===== src/rtl/bin2bcd_seq_pkg.sv =====
// -----------------------------------------------------------------------------
// bin2bcd_seq_pkg
//
// Shared definitions for the binary-to-BCD converter and the display blocks
// that consume its packed BCD result.
//
// Contents:
//   state_e     - converter FSM state encoding (IDLE / SHIFT / DONE)
//   MAX_DEC     - largest value an 8-digit decimal display can show
//   BCD_SAT     - packed BCD pattern shown when the input exceeds MAX_DEC
//   BCD_DIGITS  - number of packed BCD digits in the result word
//   dig_adjust  - double-dabble digit correction ("add 3 if >= 5")
// -----------------------------------------------------------------------------
package bin2bcd_seq_pkg;

  typedef enum logic [1:0] {
    ST_IDLE  = 2'd0,
    ST_SHIFT = 2'd1,
    ST_DONE  = 2'd2
  } state_e;

  localparam logic [31:0] MAX_DEC    = 32'd99_999_999;
  localparam logic [31:0] BCD_SAT    = 32'h9999_9999;
  localparam int          BCD_DIGITS = 8;

  // A digit of 5..9 would become >= 10 after the following left shift, so it
  // is pre-biased by 3 so the shift carries cleanly into the next digit.
  function automatic logic [3:0] dig_adjust(input logic [3:0] dig);
    return (dig >= 4'd5) ? (dig + 4'd3) : dig;
  endfunction

endpackage : bin2bcd_seq_pkg


===== src/rtl/bin2bcd_seq_dig_adj.sv =====
// -----------------------------------------------------------------------------
// bcd_dig_adj
//
// Purely combinational per-digit corrector for one double-dabble step.
//
// Ports:
//   dig_i  in   4  BCD digit before correction
//   dig_o  out  4  dig_i + 3 when dig_i >= 5, otherwise dig_i
// -----------------------------------------------------------------------------
module bcd_dig_adj
  import bin2bcd_seq_pkg::*;
(
  input  logic [3:0] dig_i,
  output logic [3:0] dig_o
);

  assign dig_o = dig_adjust(dig_i);

endmodule : bcd_dig_adj


===== src/rtl/bin2bcd_seq.sv =====
// -----------------------------------------------------------------------------
// bin2bcd_seq
//
// Sequential (one bit per clock) double-dabble binary-to-BCD converter that
// feeds a 2x4-digit seven-segment display. A conversion takes NBIN shift
// cycles followed by a single DONE cycle. Values above 99,999,999 cannot be
// shown on eight digits, so they saturate to all nines and raise ovf.
//
// Parameters:
//   NBIN   binary input width, 4..27
//
// Ports:
//   clk    in   1     clock, all state changes on the rising edge
//   reset  in   1     synchronous active-high reset
//   start  in   1     conversion request, only looked at in IDLE
//   bin    in   NBIN  unsigned value, captured when start is accepted
//   bcd    out  32    registered packed BCD result, digit 7 in [31:28]
//   busy   out  1     high whenever the FSM is not in IDLE
//   done   out  1     one-cycle pulse marking fresh bcd/ovf values
//   ovf    out  1     last converted value was above 99,999,999
//
// bcd/ovf only change on the edge that completes a conversion (or on reset),
// so the display keeps the previous result steady while a new one is built.
// -----------------------------------------------------------------------------
module bin2bcd_seq
  import bin2bcd_seq_pkg::*;
#(
  parameter int NBIN = 27
) (
  input  logic            clk,
  input  logic            reset,
  input  logic            start,
  input  logic [NBIN-1:0] bin,
  output logic [31:0]     bcd,
  output logic            busy,
  output logic            done,
  output logic            ovf
);

  localparam int CNT_W = $clog2(NBIN);

  // Reject out-of-range widths at elaboration rather than build a broken core.
  if ((NBIN < 4) || (NBIN > 27)) begin : g_bad_nbin
    $error("bin2bcd_seq: NBIN must be in 4..27");
  end

  // ---------------------------------------------------------------------------
  // State
  // ---------------------------------------------------------------------------
  state_e            state_q, state_d;
  logic [CNT_W-1:0]  cnt_q, cnt_d;         // iterations remaining after this one
  logic [NBIN-1:0]   sh_q, sh_d;           // binary shift register, MSB first
  logic [31:0]       acc_q, acc_d;         // BCD accumulator under construction
  logic              ovf_pend_q, ovf_pend_d;
  logic [31:0]       bcd_q, bcd_d;
  logic              ovf_q, ovf_d;

  // ---------------------------------------------------------------------------
  // Overflow detection at capture time
  // ---------------------------------------------------------------------------
  // Below 27 bits the largest input (2^26-1) already fits in eight digits, so
  // the comparator is only built where overflow is actually possible.
  logic ovf_in;

  if (NBIN >= 27) begin : g_ovf_cmp
    assign ovf_in = ({{(32-NBIN){1'b0}}, bin} > MAX_DEC);
  end else begin : g_ovf_none
    assign ovf_in = 1'b0;
  end

  // ---------------------------------------------------------------------------
  // One double-dabble iteration: correct every digit, then shift left by one
  // ---------------------------------------------------------------------------
  logic [31:0]     acc_adj;
  logic [31:0]     acc_shift;
  logic [NBIN-1:0] sh_shift;

  for (genvar g = 0; g < BCD_DIGITS; g++) begin : g_dig
    bcd_dig_adj u_dig_adj (
      .dig_i (acc_q[4*g +: 4]),
      .dig_o (acc_adj[4*g +: 4])
    );
  end

  assign acc_shift = {acc_adj[30:0], sh_q[NBIN-1]};
  assign sh_shift  = {sh_q[NBIN-2:0], 1'b0};

  // The bit shifted out of digit 7 only matters for values above 99,999,999,
  // and those results are replaced by the saturation pattern anyway.
  logic unused_acc_msb;
  assign unused_acc_msb = acc_adj[31];

  // ---------------------------------------------------------------------------
  // Next-state logic
  // ---------------------------------------------------------------------------
  // NOTE: every signal gets its hold value before the case statement; any
  // path that left one unassigned would infer a latch.
  always_comb begin
    state_d    = state_q;
    cnt_d      = cnt_q;
    sh_d       = sh_q;
    acc_d      = acc_q;
    ovf_pend_d = ovf_pend_q;
    bcd_d      = bcd_q;
    ovf_d      = ovf_q;

    unique case (state_q)
      ST_IDLE: begin
        if (start) begin
          sh_d       = bin;
          acc_d      = '0;
          cnt_d      = CNT_W'(NBIN - 1);
          ovf_pend_d = ovf_in;
          state_d    = ST_SHIFT;
        end
      end

      ST_SHIFT: begin
        acc_d = acc_shift;
        sh_d  = sh_shift;
        if (cnt_q == '0) begin
          // Final iteration: publish the post-shift accumulator directly so
          // the result is ready on the same edge.
          bcd_d   = ovf_pend_q ? BCD_SAT : acc_shift;
          ovf_d   = ovf_pend_q;
          state_d = ST_DONE;
        end else begin
          cnt_d = cnt_q - CNT_W'(1);
        end
      end

      ST_DONE: begin
        // start is deliberately ignored here; a new request is only taken
        // once back in IDLE.
        state_d = ST_IDLE;
      end

      default: begin
        state_d = ST_IDLE;
      end
    endcase
  end

  // ---------------------------------------------------------------------------
  // State registers
  // ---------------------------------------------------------------------------
  // NOTE: sequential state uses non-blocking assignments so every register
  // samples the values from before the edge, independent of statement order.
  always_ff @(posedge clk) begin
    if (reset) begin
      state_q    <= ST_IDLE;
      cnt_q      <= '0;
      sh_q       <= '0;
      acc_q      <= '0;
      ovf_pend_q <= 1'b0;
      bcd_q      <= '0;
      ovf_q      <= 1'b0;
    end else begin
      state_q    <= state_d;
      cnt_q      <= cnt_d;
      sh_q       <= sh_d;
      acc_q      <= acc_d;
      ovf_pend_q <= ovf_pend_d;
      bcd_q      <= bcd_d;
      ovf_q      <= ovf_d;
    end
  end

  // ---------------------------------------------------------------------------
  // Outputs
  // ---------------------------------------------------------------------------
  // busy and done decode the registered state only, so both are glitch-free.
  assign bcd  = bcd_q;
  assign ovf  = ovf_q;
  assign busy = (state_q != ST_IDLE);
  assign done = (state_q == ST_DONE);

endmodule : bin2bcd_seq


===== config.mk =====
export PLATFORM = asap7
export DESIGN_NAME = bin2bcd_seq
export DESIGN_NICKNAME = d
export VERILOG_FILES = /design/src/rtl/bin2bcd_seq_pkg.sv /design/src/rtl/bin2bcd_seq_dig_adj.sv /design/src/rtl/bin2bcd_seq.sv
export SDC_FILE = /design/constraint.sdc
export NUM_CORES = 1
export LEC_CHECK = 0
export ABC_CLOCK_PERIOD_IN_PS = 649
export BUFFER_PORTS_ARGS = -buffer_cell BUFx2_ASAP7_75t_R
export CORE_ASPECT_RATIO = 0.6
export CORE_MARGIN = 0.75
export CORE_UTILIZATION = 43
export CORNER = TC
export CTS_BUF_LIST = BUFx4_ASAP7_75t_R BUFx8_ASAP7_75t_R BUFx16f_ASAP7_75t_R
export CTS_CLUSTER_DIAMETER = 30
export CTS_CLUSTER_SIZE = 12
export DETAILED_ROUTE_END_ITERATION = 12
export PLACE_DENSITY = 0.66
export RECOVER_POWER = 100
export SYNTH_ARGS = -nofsm -noshare
export SYNTH_HDL_FRONTEND = slang
export SYNTH_SLANG_ARGS = --single-unit

===== constraint.sdc =====
# times in ps, capacitances in fF
create_clock -name clk -period 649 [get_ports clk]
set_input_delay 97.35 -clock clk [delete_from_list [all_inputs] [get_ports clk]]
set_output_delay 97.35 -clock clk [all_outputs]
set_load 1 [all_outputs]

==> results of run 1 <==
[critical path, stage by stage (launching register included)]
cell and delay [ps]:
DFFHQNx1 83, NAND2x1 131, BUFx2 117, NAND2x1 20, OA211x2 46, AOI211x1 17
[sequential cells by signal (all words and copies together) (netlist names)]
name and cells:
bcd 32, acc_q 32, sh_q 27, state_q 2, cnt_q 5, ovf 1, ovf_pend_q 1
[cells by family after synthesis]
kind of cell | synth area share (%)
AOI/OAI and AO/OA | 31.4
and+or+nand+nor | 18.9
buffers and inverters | 8.62
DFF | 38.5
xor gates and xnor gates | 2.54
[worst max-delay path by stage]
stage	start	endpoint	slack [ps]	cells after the start
floorplan	bin[26]	ovf_pend_q	373	5
global placement	reset	bcd[26]	261	4
detailed placement	reset	bcd[30]	255	4
CTS	state_q[1]	sh_q[9]	259	5
global route	state_q[1]	sh_q[9]	177	5
finish	state_q[1]	sh_q[9]	196	5
[cell usage in the layout (no fill, tap or decap)]
cell and instances:
AOI211x1 44, BUFx3 1, BUFx2 67, OA21x2 20, AO32x1 1, AO21x1 34
BUFx8 1, NOR3x1 1, OR3x1 10, AO221x1 2, INVx2 4, OAI21x1 6
DFFHQNx1 100, NOR2x1 12, NAND2x1 48, AOI22x1 10, AND2x2 40, BUFx16f 2
AND2x4 1, AO22x1 6, XNOR2x2 12, INVx6 1, OAI22x1 22, OA211x2 33
BUFx4 9, OR2x2 7, AOI21x1 6, NAND3x1 2, AND3x1 29, AND4x1 4
AND5x1 3, INVx1 60
[per-layer routing]
metal | global-route usage, % | share of wire, %
M7 | 0 | 0
M6 | 0 | 0
M5 | 1.95 | 3.0
M4 | 2.83 | 8.3
M3 | 14.5 | 44
M2 | 20.3 | 45
[metrics by stage]
stage	hold slack, ps	instance area [µm²]	total power [W]	setup WS (ps)
6_report	56.8	80.9	0.000398	196
5_1_grt	58.8	80.9	0.000410	177
4_1_cts	57.2	81.2	0.000401	259
3_5_place_dp	56.8	79.2	0.000292	255
3_3_place_gp	57.1	79.2	0.000291	261
2_1_floorplan	55.4	75.8	0.000281	373
[layout make-up]
cell class                      count  area share (%)
Inverter                           61            3.32
Tap cell                           74            2.67
Clock inverter                      4           0.360
Sequential cell                   100            36.0
Timing Repair Buffer               68            6.15
Clock buffer                       12            2.14
Multi-Input combinational cell    353            49.3
[power by group]
part | switching [W] | total, W | internal, W
clock network | 0.0000626 | 0.000116 | 0.0000533
registers | 0.00000958 | 0.000209 | 0.000199
logic | 0.0000442 | 0.0000739 | 0.0000297
==> summary.txt, run 1 <==
Detailed routing
  • Total number of vias: 5074
  • DRC: 0
  • M3 wire length: 623 µm
  • Post-route ant nets: 0
  • M4 Wirelength: 117 µm
  • Wire length on M2: 629 µm
  • DRT Pass-1 Iters: 4
  • Vias/cell: 7.55
  • Routed wire length: 1410 µm
  • Iteration-0 DRC count of the detailed router: 107
  • DR WL/cell: 2.10 µm

Cells and area
  • Layout Nets: 623
  • Area of the multi-input gates: 39.9 µm²
  • Non-Filler Instances: 672
  • P&R area growth vs syn: 6.77%
  • Fillers: 858
  • Sequential Area: 29.2 µm²
  • Final core utilization: 47.3%
  • Number of inserted diodes: 0
  • Layout cell share with drive strength beyond 1: 33.1%

Hold path
  • Hold EP: sh_q[6]
  • Hold Path Depth: 1
  • Hold Startpoint: sh_q[6]
  • HP Class: reg -> reg

Run
  • Max capacitance violation total: 0

Clock network
  • TritonCTS Buffers: 9
  • Clock latency at the later pin of the worst-skew pair: 67 ps
  • CTS Hold Bufs: 0
  • Htree depth: 3
  • Worst-path clk slew: 30 ps
  • Root buffer cell: BUFx4
  • CTS tree: done
  • CTS Sinks: 100
  • Max clock buf depth: 2
  • Setup Buffers After CTS: 0
  • Post_cts resized: 0

Timing
  • Hold Vio Cnt, Final: 0
  • Sum of negative setup slack: 0 ps
  • Skew final: 4.52 ps
  • RSZ-0062 raised after global routing: false
  • Final setup fails: 0
  • Minimum clock period: 453 ps
  • FMAX: 2210 MHz
  • Worst slew pin tran: 406 ps
  • Slew headroom: -27.0%
  • Period utilization: 69.7%
  • Final Max Tran Viols: 38

Synth
  • #FFs+latches synth: 100
  • Synth Instances: 561
  • Count of cell types in the netlist: 33
  • Top cell type's share of synthesized area: 38.5%
  • Post-Syn Area: 75.8 µm²
  • Most used standard cells in the synthesized netlist: DFFHQNx1 (100), INVx1 (60), NAND2x1 (47)
  • Ys async rst share: 0%
  • Avg Inst Size Synth: 0.135 µm²
  • Syn_nets: 591
  • Top_reg_cell synth: DFFHQNx1
  • Yosys top cell by area: DFFHQNx1
  • Synthesis Warnings: 1
  • Leading post-synthesis cells by cell area: DFFHQNx1 (38%), AOI211x1 (10%), NAND2x1 (5.4%)
  • Most frequent cell after synthesis: DFFHQNx1
  • Post-synthesis sequential area ratio: 38.5%

Placement
  • # port buffers: 64
  • Post-DP HPWL: 952 µm
  • DP Cell Count: 656
  • Placer Congestion: 0.558

Global routing
  • Gr ovfl total: 0
  • First-pass GRT wire length: 2280 µm
  • Largest net degree at the start of global routing: 49
  • Gr usage total: 8.06%
  • Vias in the first global route: 4746

Critical path
  • Reg-to-Reg Start: state_q[1]
  • CP Max Fanout: 44
  • CP startpoint kind: register
  • CP required: 698 ps
  • Worst Setup End Kind: register
  • Worst r2r path cells: 5
  • R2r setup slk: 196 ps
  • Setup CP Type: reg -> reg
  • Arr. time, crit path: 502 ps
  • Reg2reg end: sh_q[9]

Floorplan
  • Core area: 171 µm²
  • Die width: 18.6 µm
  • Row count: 37
  • Floorplan die height: 11.8 µm
  • I/O pin total: 65
  • Initial core utilization: 44.3%
  • DIE AREA: 220 µm²

Outcome
  • Status: finished with violations
  • Violated checks: slew limit

Pwr
  • Power per cell area: 4920 nW/µm²
  • Max IR drop VDD: 1410 µV
  • Static Leak: 70.9 nW
Power figures use the tool's default switching activity.
==> run 2: changes to the inputs <==
--- a/config.mk
+++ b/config.mk
@@ -5,7 +5,7 @@
 export SDC_FILE = /design/constraint.sdc
 export NUM_CORES = 1
 export LEC_CHECK = 0
-export ABC_CLOCK_PERIOD_IN_PS = 649
+export ABC_CLOCK_PERIOD_IN_PS = 420
 export BUFFER_PORTS_ARGS = -buffer_cell BUFx2_ASAP7_75t_R
 export CORE_ASPECT_RATIO = 0.6
 export CORE_MARGIN = 0.75
==> constraint.sdc (replaced) <==
# times in ps, capacitances in fF
create_clock -name clk -period 420 [get_ports clk]
set_input_delay 63 -clock clk [delete_from_list [all_inputs] [get_ports clk]]
set_output_delay 63 -clock clk [all_outputs]
set_load 1 [all_outputs]
==> run 2 against run 1 <==
Net effect: the flow still finishes with violations (slew limit); clock power grew 31%; design area about the same; non-clock buffer count increased by 4; worst setup slack lost 130 ps; core utilization is essentially flat; flip-flop and latch count stayed put; power increased by 48%; die area unchanged; sequential power rose by 54%; register-to-register slack worse by 130 ps; routed wire length is 2.1% higher.
==> summary.txt, run 2 (same netlist as run 1, synthesis figures left out) <==
Global routing
  • Vias in the first global route: 4812 (+1.4%)
  • Gr ovfl total: 0 (unchanged)
  • Gr usage total: 8.18% (+0.12 points)
  • First-pass GRT wire length: 2310 µm (+1.2%)
  • M2 usage in global routing: 20.5% (+0.26 points)
  • Most Crowded Layer GR: M2
  • Largest net degree at the start of global routing: 61 (+24%)
  • Global routing usage on M4: 3.01% (+0.18 points)
  • M3 Usage GRT: 14.7% (+0.17 points)

Outcome
  • Violated checks: slew limit
  • Status: finished with violations

Cells and area
  • Commonest cells after routing, fill and taps aside: DFFHQNx1 (100), BUFx2 (69), INVx1 (61), NAND2x1 (47), AOI211x1 (44)
  • Final core utilization: 47.3% (about the same)
  • Commonest non-fill, non-tap cell in the layout: DFFHQNx1
  • Layout Nets: 627 (+0.64%)
  • Number of inserted diodes: 0 (unchanged)
  • P&R area growth vs syn: 6.70% (about the same)
  • Layout cell share with drive strength beyond 1: 33.4% (+0.33 points)
  • Fillers: 831 (-3.1%)
  • Design area: 80.8 µm² (about the same)

Detailed routing
  • M4 Wirelength: 132 µm (+13%)
  • Vias/cell: 7.57 (+0.22%)
  • DRC: 0 (unchanged)
  • Post-route ant nets: 0 (unchanged)
  • Iteration-0 DRC count of the detailed router: 116 (+8.4%)
  • Routed wire length: 1440 µm (+2.1%)
  • Total number of vias: 5108 (+0.67%)
  • Wire length on M2: 637 µm (+1.3%)
  • DRT Pass-1 Iters: 3 (-1)
  • M3 wire length: 630 µm (+1.1%)
  • DR WL/cell: 2.14 µm (+1.7%)

Placement
  • Post-DP HPWL: 999 µm (+4.9%)
  • # port buffers: 64 (unchanged)
  • Placer Congestion: 0.544 (-2.3%)
  • Dpl cell area: 79.6 µm² (+0.52%)
  • DP Worst Slack: 104 ps (-151 ps)

Critical path
  • Max incr delay on CP: 109 ps (-23 ps)
  • Reg2reg end: acc_q[25]
  • CP required: 470 ps (-228 ps)
  • Critical path depth: 5 (unchanged)
  • Worst r2r path cells: 5 (unchanged)
  • CP startpoint kind: register
  • Crit path launch: state_q[1]
  • Setup CP Type: reg -> reg
  • Worst Setup EP: acc_q[25]
  • WP buf/inv: 2 (+1)
  • CP top delay family: compound AO/OA/AOI/OAI gates
  • Worst Setup End Kind: register
  • Worst-path cell chain: INVx1 > AO21x1 > BUFx2 > AOI22x1 > NOR2x1
  • CP Max Fanout: 21 (-52%)
  • Reg-to-Reg Start: state_q[1]
  • Slowest-stage cell, CP: AO21x1
  • R2r setup slk: 62 ps (-135 ps)
  • Arr. time, crit path: 409 ps (-93 ps)

Floorplan
  • Initial core utilization: 44.3% (unchanged)
  • Floorplan die height: 11.8 µm (unchanged)
  • Die width: 18.6 µm (unchanged)
  • Row count: 37 (unchanged)
  • Core area: 171 µm² (unchanged)
  • I/O pin total: 65 (unchanged)
  • DIE AREA: 220 µm² (unchanged)

Hold path
  • Hold Path Depth: 3 (+2)
  • HP Class: in -> reg
  • Hold Startpoint: bin[0]

Timing
  • Worst slew pin tran: 342 ps (-64.7 ps)
  • Final setup fails: 0 (unchanged)
  • Minimum clock period: 358 ps (-94.4 ps)
  • FMAX: 2790 MHz (+26%)
  • Hold Vio Cnt, Final: 0 (unchanged)
  • Period utilization: 85.3% (+16 points)
  • Slew headroom: -6.73% (+20 points)
  • Sum of negative setup slack: 0 ps (unchanged)
  • Final Max Tran Viols: 61 (+61%)
  • Skew final: 6.76 ps (+2.24 ps)
  • Hold WS: 33.3 ps (-23.5 ps)
  • RSZ-0062 raised after global routing: false
  • Worst setup slack after layout: 61.8 ps (-135 ps)

Pwr
  • Power per cell area: 7300 nW/µm² (+48%)
  • Static Leak: 70.8 nW (-0.17%)
  • Max IR drop VDD: 2430 µV (+72%)

Clock network
  • TritonCTS Buffers: 9 (unchanged)
  • CTS tree: done
  • CTS Hold Bufs: 0 (unchanged)
  • Clock latency at the later pin of the worst-skew pair: 69 ps (about the same)
  • Worst-path clk slew: 29 ps (about the same)
  • Max clock buf depth: 2 (unchanged)
  • Htree depth: 3 (unchanged)
  • Post_cts resized: 0 (unchanged)
  • Root buffer cell: BUFx4
  • CTS Sinks: 100 (unchanged)
  • Setup Buffers After CTS: 0 (unchanged)

Run
  • Max capacitance violation total: 0 (unchanged)
==> run 2: changes by cell type in the layout (fill, tap and decap cells not counted) <==
cell	previous run	this run
BUFx16f	2	0
BUFx2	67	69
INVx2	4	2
BUFx3	1	2
BUFx6f	0	1
INVx1	60	61
INVx5	0	1
INVx6	1	2
NAND2x1	48	47
NAND2x2	0	1
==> run 2: where the power goes <==
part / switching [W] / leakage (nW) / internal, W / total [W]
clock: 0.0000988 / 1.85 / 0.0000531 / 0.000152
sequential: 0.0000139 / 22.2 / 0.000307 / 0.000321
combinational: 0.0000700 / 46.8 / 0.0000469 / 0.000117
==> run 2: layout make-up <==
cell class	count	area (µm²)	share of cell area (%)
Sequential cell	100	29.2	36.1
Clock buffer	10	1.09	1.35
Tap cell	74	2.16	2.67
Clock inverter	5	0.452	0.559
Timing Repair Buffer	72	5.35	6.62
Inverter	61	2.67	3.30
Multi-Input combinational cell	353	40.0	49.4
==> run 2: worst min-delay path: stages <==
cell and delay (ps):
BUFx2 16, AO22x1 19, AND2x2 18
==> run 2: worst min path at each step <==
stage | to | slack [ps]
after global routing | sh_q[0] | 30
after detailed placement | sh_q[24] | 57
final | sh_q[0] | 33
after floorplan | sh_q[10] | 55
after CTS | sh_q[0] | 32
after global placement | sh_q[15] | 57
==> run 2: through the flow <==
step | std cells | total power (W)
finish | 675 | 0.000590
global route | 675 | 0.000608
CTS | 675 | 0.000595
detailed placement | 660 | 0.000453
global placement | 660 | 0.000452
floorplan | 561 | 0.000435
==> run 2: routing by layer <==
layer | vias to the layer above | part of all wire [%]
M4 | 60 | 9.1
M5 | 0 | 3.0
M7 | - | 0
M6 | 0 | 0
M1 | 2013 | -
M3 | 262 | 44
M2 | 2773 | 44
==> run 3: changes to the inputs <==
--- a/config.mk
+++ b/config.mk
@@ -5,6 +5,7 @@
 export SDC_FILE = /design/constraint.sdc
 export NUM_CORES = 1
 export LEC_CHECK = 0
+export ABC_AREA = 1
 export ABC_CLOCK_PERIOD_IN_PS = 420
 export BUFFER_PORTS_ARGS = -buffer_cell BUFx2_ASAP7_75t_R
 export CORE_ASPECT_RATIO = 0.6
==> run 3 against run 2 <==
Net effect: the run now ends clean; synthesized area grew 5.6%; register-to-register slack gained 2 ps; die area grew 5.0%; via count grew 3.0%; worst hold slack lost 11 ps; final cell count grew 12%; design area grew 6.6%; clock skew shrank 0.49 ps; first-iteration DRC count shrank 28%; combinational power grew 11%; critical path depth is the same; sequential share of layout area shrank 2.2 points.
==> summary.txt, run 3 <==
Outcome
  • Status: finished clean

Critical path
  • Worst-path cell chain: INVx2 > AO21x1 > INVx3 > OA21x2 > AOI221x1
  • Slowest-stage cell, CP: AO21x1
  • CP required: 471 ps (about the same)
  • Worst Setup End Kind: register
  • Setup CP Type: reg -> reg
  • Arr. time, crit path: 408 ps (about the same)
  • Max incr delay on CP: 86 ps (-22 ps)
  • CP startpoint kind: register
  • CP Max Fanout: 32 (+52%)

Timing
  • Worst setup slack after layout: 63.4 ps (+1.60 ps)
  • Worst slew pin tran: 180 ps (-161 ps)
  • FMAX: 2800 MHz (+0.45%)
  • Final Max Tran Viols: 0 (-100%)
  • Sum of negative setup slack: 0 ps (unchanged)
  • Final setup fails: 0 (unchanged)
  • RSZ-0062 raised after global routing: false
  • Minimum clock period: 357 ps (-1.60 ps)
  • Period utilization: 84.9% (-0.38 points)
  • Hold Vio Cnt, Final: 0 (unchanged)
  • Skew final: 6.28 ps (-0.488 ps)
  • Slew headroom: 43.6% (+50 points)

Clock network
  • Htree depth: 3 (unchanged)
  • Post_cts resized: 0 (unchanged)
  • CTS Sinks: 100 (unchanged)
  • CTS tree: done
  • Clock latency at the later pin of the worst-skew pair: 68 ps (about the same)
  • Setup Buffers After CTS: 0 (unchanged)
  • Root buffer cell: BUFx4
  • Max clock buf depth: 2 (unchanged)
  • CTS Hold Bufs: 0 (unchanged)
  • Worst-path clk slew: 32 ps (+2 ps)
  • TritonCTS Buffers: 9 (unchanged)

Detailed routing
  • Total number of vias: 5263 (+3.0%)
  • M3 wire length: 647 µm (+2.7%)
  • Iteration-0 DRC count of the detailed router: 83 (-28%)
  • Wire length on M2: 654 µm (+2.7%)
  • Top Layer Used: M5
  • DRT Pass-1 Iters: 3 (unchanged)
  • Vias/cell: 6.98 (-7.8%)
  • DRC: 0 (unchanged)
  • Post-route ant nets: 0 (unchanged)
  • M4 Wirelength: 104 µm (-21%)
  • DR WL/cell: 1.90 µm (-11%)
  • Routed wire length: 1440 µm (-0.55%)

Placement
  • DP Worst Slack: 99.0 ps (-4.78 ps)
  • # port buffers: 64 (unchanged)
  • Placer Congestion: 0.526 (-3.5%)
  • Post-DP HPWL: 987 µm (-1.2%)
  • DP Cell Count: 739 (+12%)

Cells and area
  • Non-Filler Instances: 754 (+12%)
  • Layout Nets: 704 (+12%)
  • Commonest cells after routing, fill and taps aside: DFFHQNx1 (100), NAND2x1 (86), INVx1 (82), AO21x1 (77), BUFx2 (64)
  • Layout cell share with drive strength beyond 1: 27.1% (-6.3 points)
  • P&R area growth vs syn: 7.63%
  • Number of inserted diodes: 0 (unchanged)
  • Commonest non-fill, non-tap cell in the layout: DFFHQNx1

Floorplan
  • Floorplan die height: 12.1 µm (+2.4%)
  • Initial core utilization: 44.3% (about the same)
  • DIE AREA: 231 µm² (+5.0%)
  • Die width: 19.1 µm (+2.6%)
  • I/O pin total: 65 (unchanged)
  • Row count: 38 (+2.7%)
  • Core area: 181 µm² (+5.6%)

Global routing
  • Gr ovfl total: 0 (unchanged)
  • Largest net degree at the start of global routing: 65 (+6.6%)
  • Vias in the first global route: 5010 (+4.1%)
  • First-pass GRT wire length: 2360 µm (+2.3%)
  • Gr usage total: 7.74% (-0.44 points)

Synth
  • Post-Syn Area: 80.0 µm² (+5.6%)
  • Most frequent cell after synthesis: DFFHQNx1
  • Yosys top cell by area: DFFHQNx1
  • #FFs+latches synth: 100 (unchanged)
  • Avg Inst Size Synth: 0.127 µm² (-6.2%)
  • Leading post-synthesis cells by cell area: DFFHQNx1 (36%), NAND2x1 (9.4%), AO21x1 (8.4%)
  • Synthesis Warnings: 1 (unchanged)
  • Syn_nets: 662 (+12%)
  • Count of cell types in the netlist: 31 (-6.1%)
  • Ys async rst share: 0% (unchanged)
  • Most used standard cells in the synthesized netlist: DFFHQNx1 (100), NAND2x1 (86), INVx1 (81)
  • Post-synthesis sequential area ratio: 36.4% (-2.1 points)
  • Top cell type's share of synthesized area: 36.4% (-2.1 points)
  • Synth Instances: 632 (+13%)
  • Top_reg_cell synth: DFFHQNx1

Pwr
  • Power per cell area: 7350 nW/µm² (+0.70%)
  • Static Leak: 77.5 nW (+9.5%)
  • Max IR drop VDD: 2520 µV (+4.0%)

Run
  • Max capacitance violation total: 0 (unchanged)

Hold path
  • HP Class: in -> reg
==> run 3: cell count changes in the layout (fill, tap and decap cells not counted), moves of 20 or more <==
cell / before / now
AOI221x1: 0 / 26
NAND2x1: 47 / 86
AND3x1: 29 / 7
AO21x1: 34 / 77
INVx1: 61 / 82
AOI211x1: 44 / 0
OAI22x1: 22 / 2
OAI21x1: 6 / 28
OA211x2: 33 / 0
AOI21x1: 6 / 48
==> run 3: cell type report <==
cell class              instances  area, µm²
repair buffers                 70       5.48
multi-input cells             409       43.5
clock inverters                 3      0.233
well taps                      76       2.22
fillers                       935       94.5
inverters                      84       3.72
clock buffers                  12       1.88
flip-flops and latches        100       29.2
==> run 3: routing by layer <==
metal  GRT usage, %  up-vias
M1                -     2144
M2             19.8     2849
M3             14.4      224
M4             2.20       46
M5             1.45        0
M6                0        0
M7                0        -
==> run 3: through the flow <==
step	hold slack, ps	util, %	power (W)	cell area, µm²
after floorplan	56.7	-	0.000445	80.0
after global placement	60.6	46.6	0.000456	84.1
after detailed placement	60.0	46.6	0.000458	84.1
after CTS	21.6	47.7	0.000636	86.2
after global routing	18.3	47.7	0.000652	86.2
final	22.6	47.7	0.000633	86.2
==> run 3: cells by family (layout without fill, tap and decap cells) <==
logic type | after synthesis | after routing | synth area share, %
compound gates | 212 | 212 | 30.5
xor+xnor | 18 | 18 | 3.61
buf+inv | 123 | 169 | 9.27
flops | 100 | 100 | 36.4
simple gates | 179 | 179 | 20.1
==> run 3: report_power, final <==
group / internal [W] / total (W) / leakage [nW] / switching, W
logic: 0.0000455 / 0.000130 / 52.5 / 0.0000849
clock network: 0.0000901 / 0.000189 / 2.86 / 0.0000984
registers: 0.000304 / 0.000314 / 22.2 / 0.0000105
==> run 3: critical path, delay by kind of cell, from the launching register on <==
kind / cells / cell delay (ps)
flops: 1 / 86
compound gates: 3 / 143
buf+inv: 2 / 102
==> run 3: final timing paths <==
| check | start | endpoint | cells past startpoint | slack, ps |
|---|---|---|---|---|
| worst max-delay path | state_q[1] | sh_q[4] | 5 | 63 |
| worst min-delay path | bin[15] | sh_q[15] | 3 | 23 |
| worst max register to register | state_q[1] | sh_q[4] | 5 | 63 |
| worst min register to register | sh_q[26] | bcd[0] | 1 | 60 |
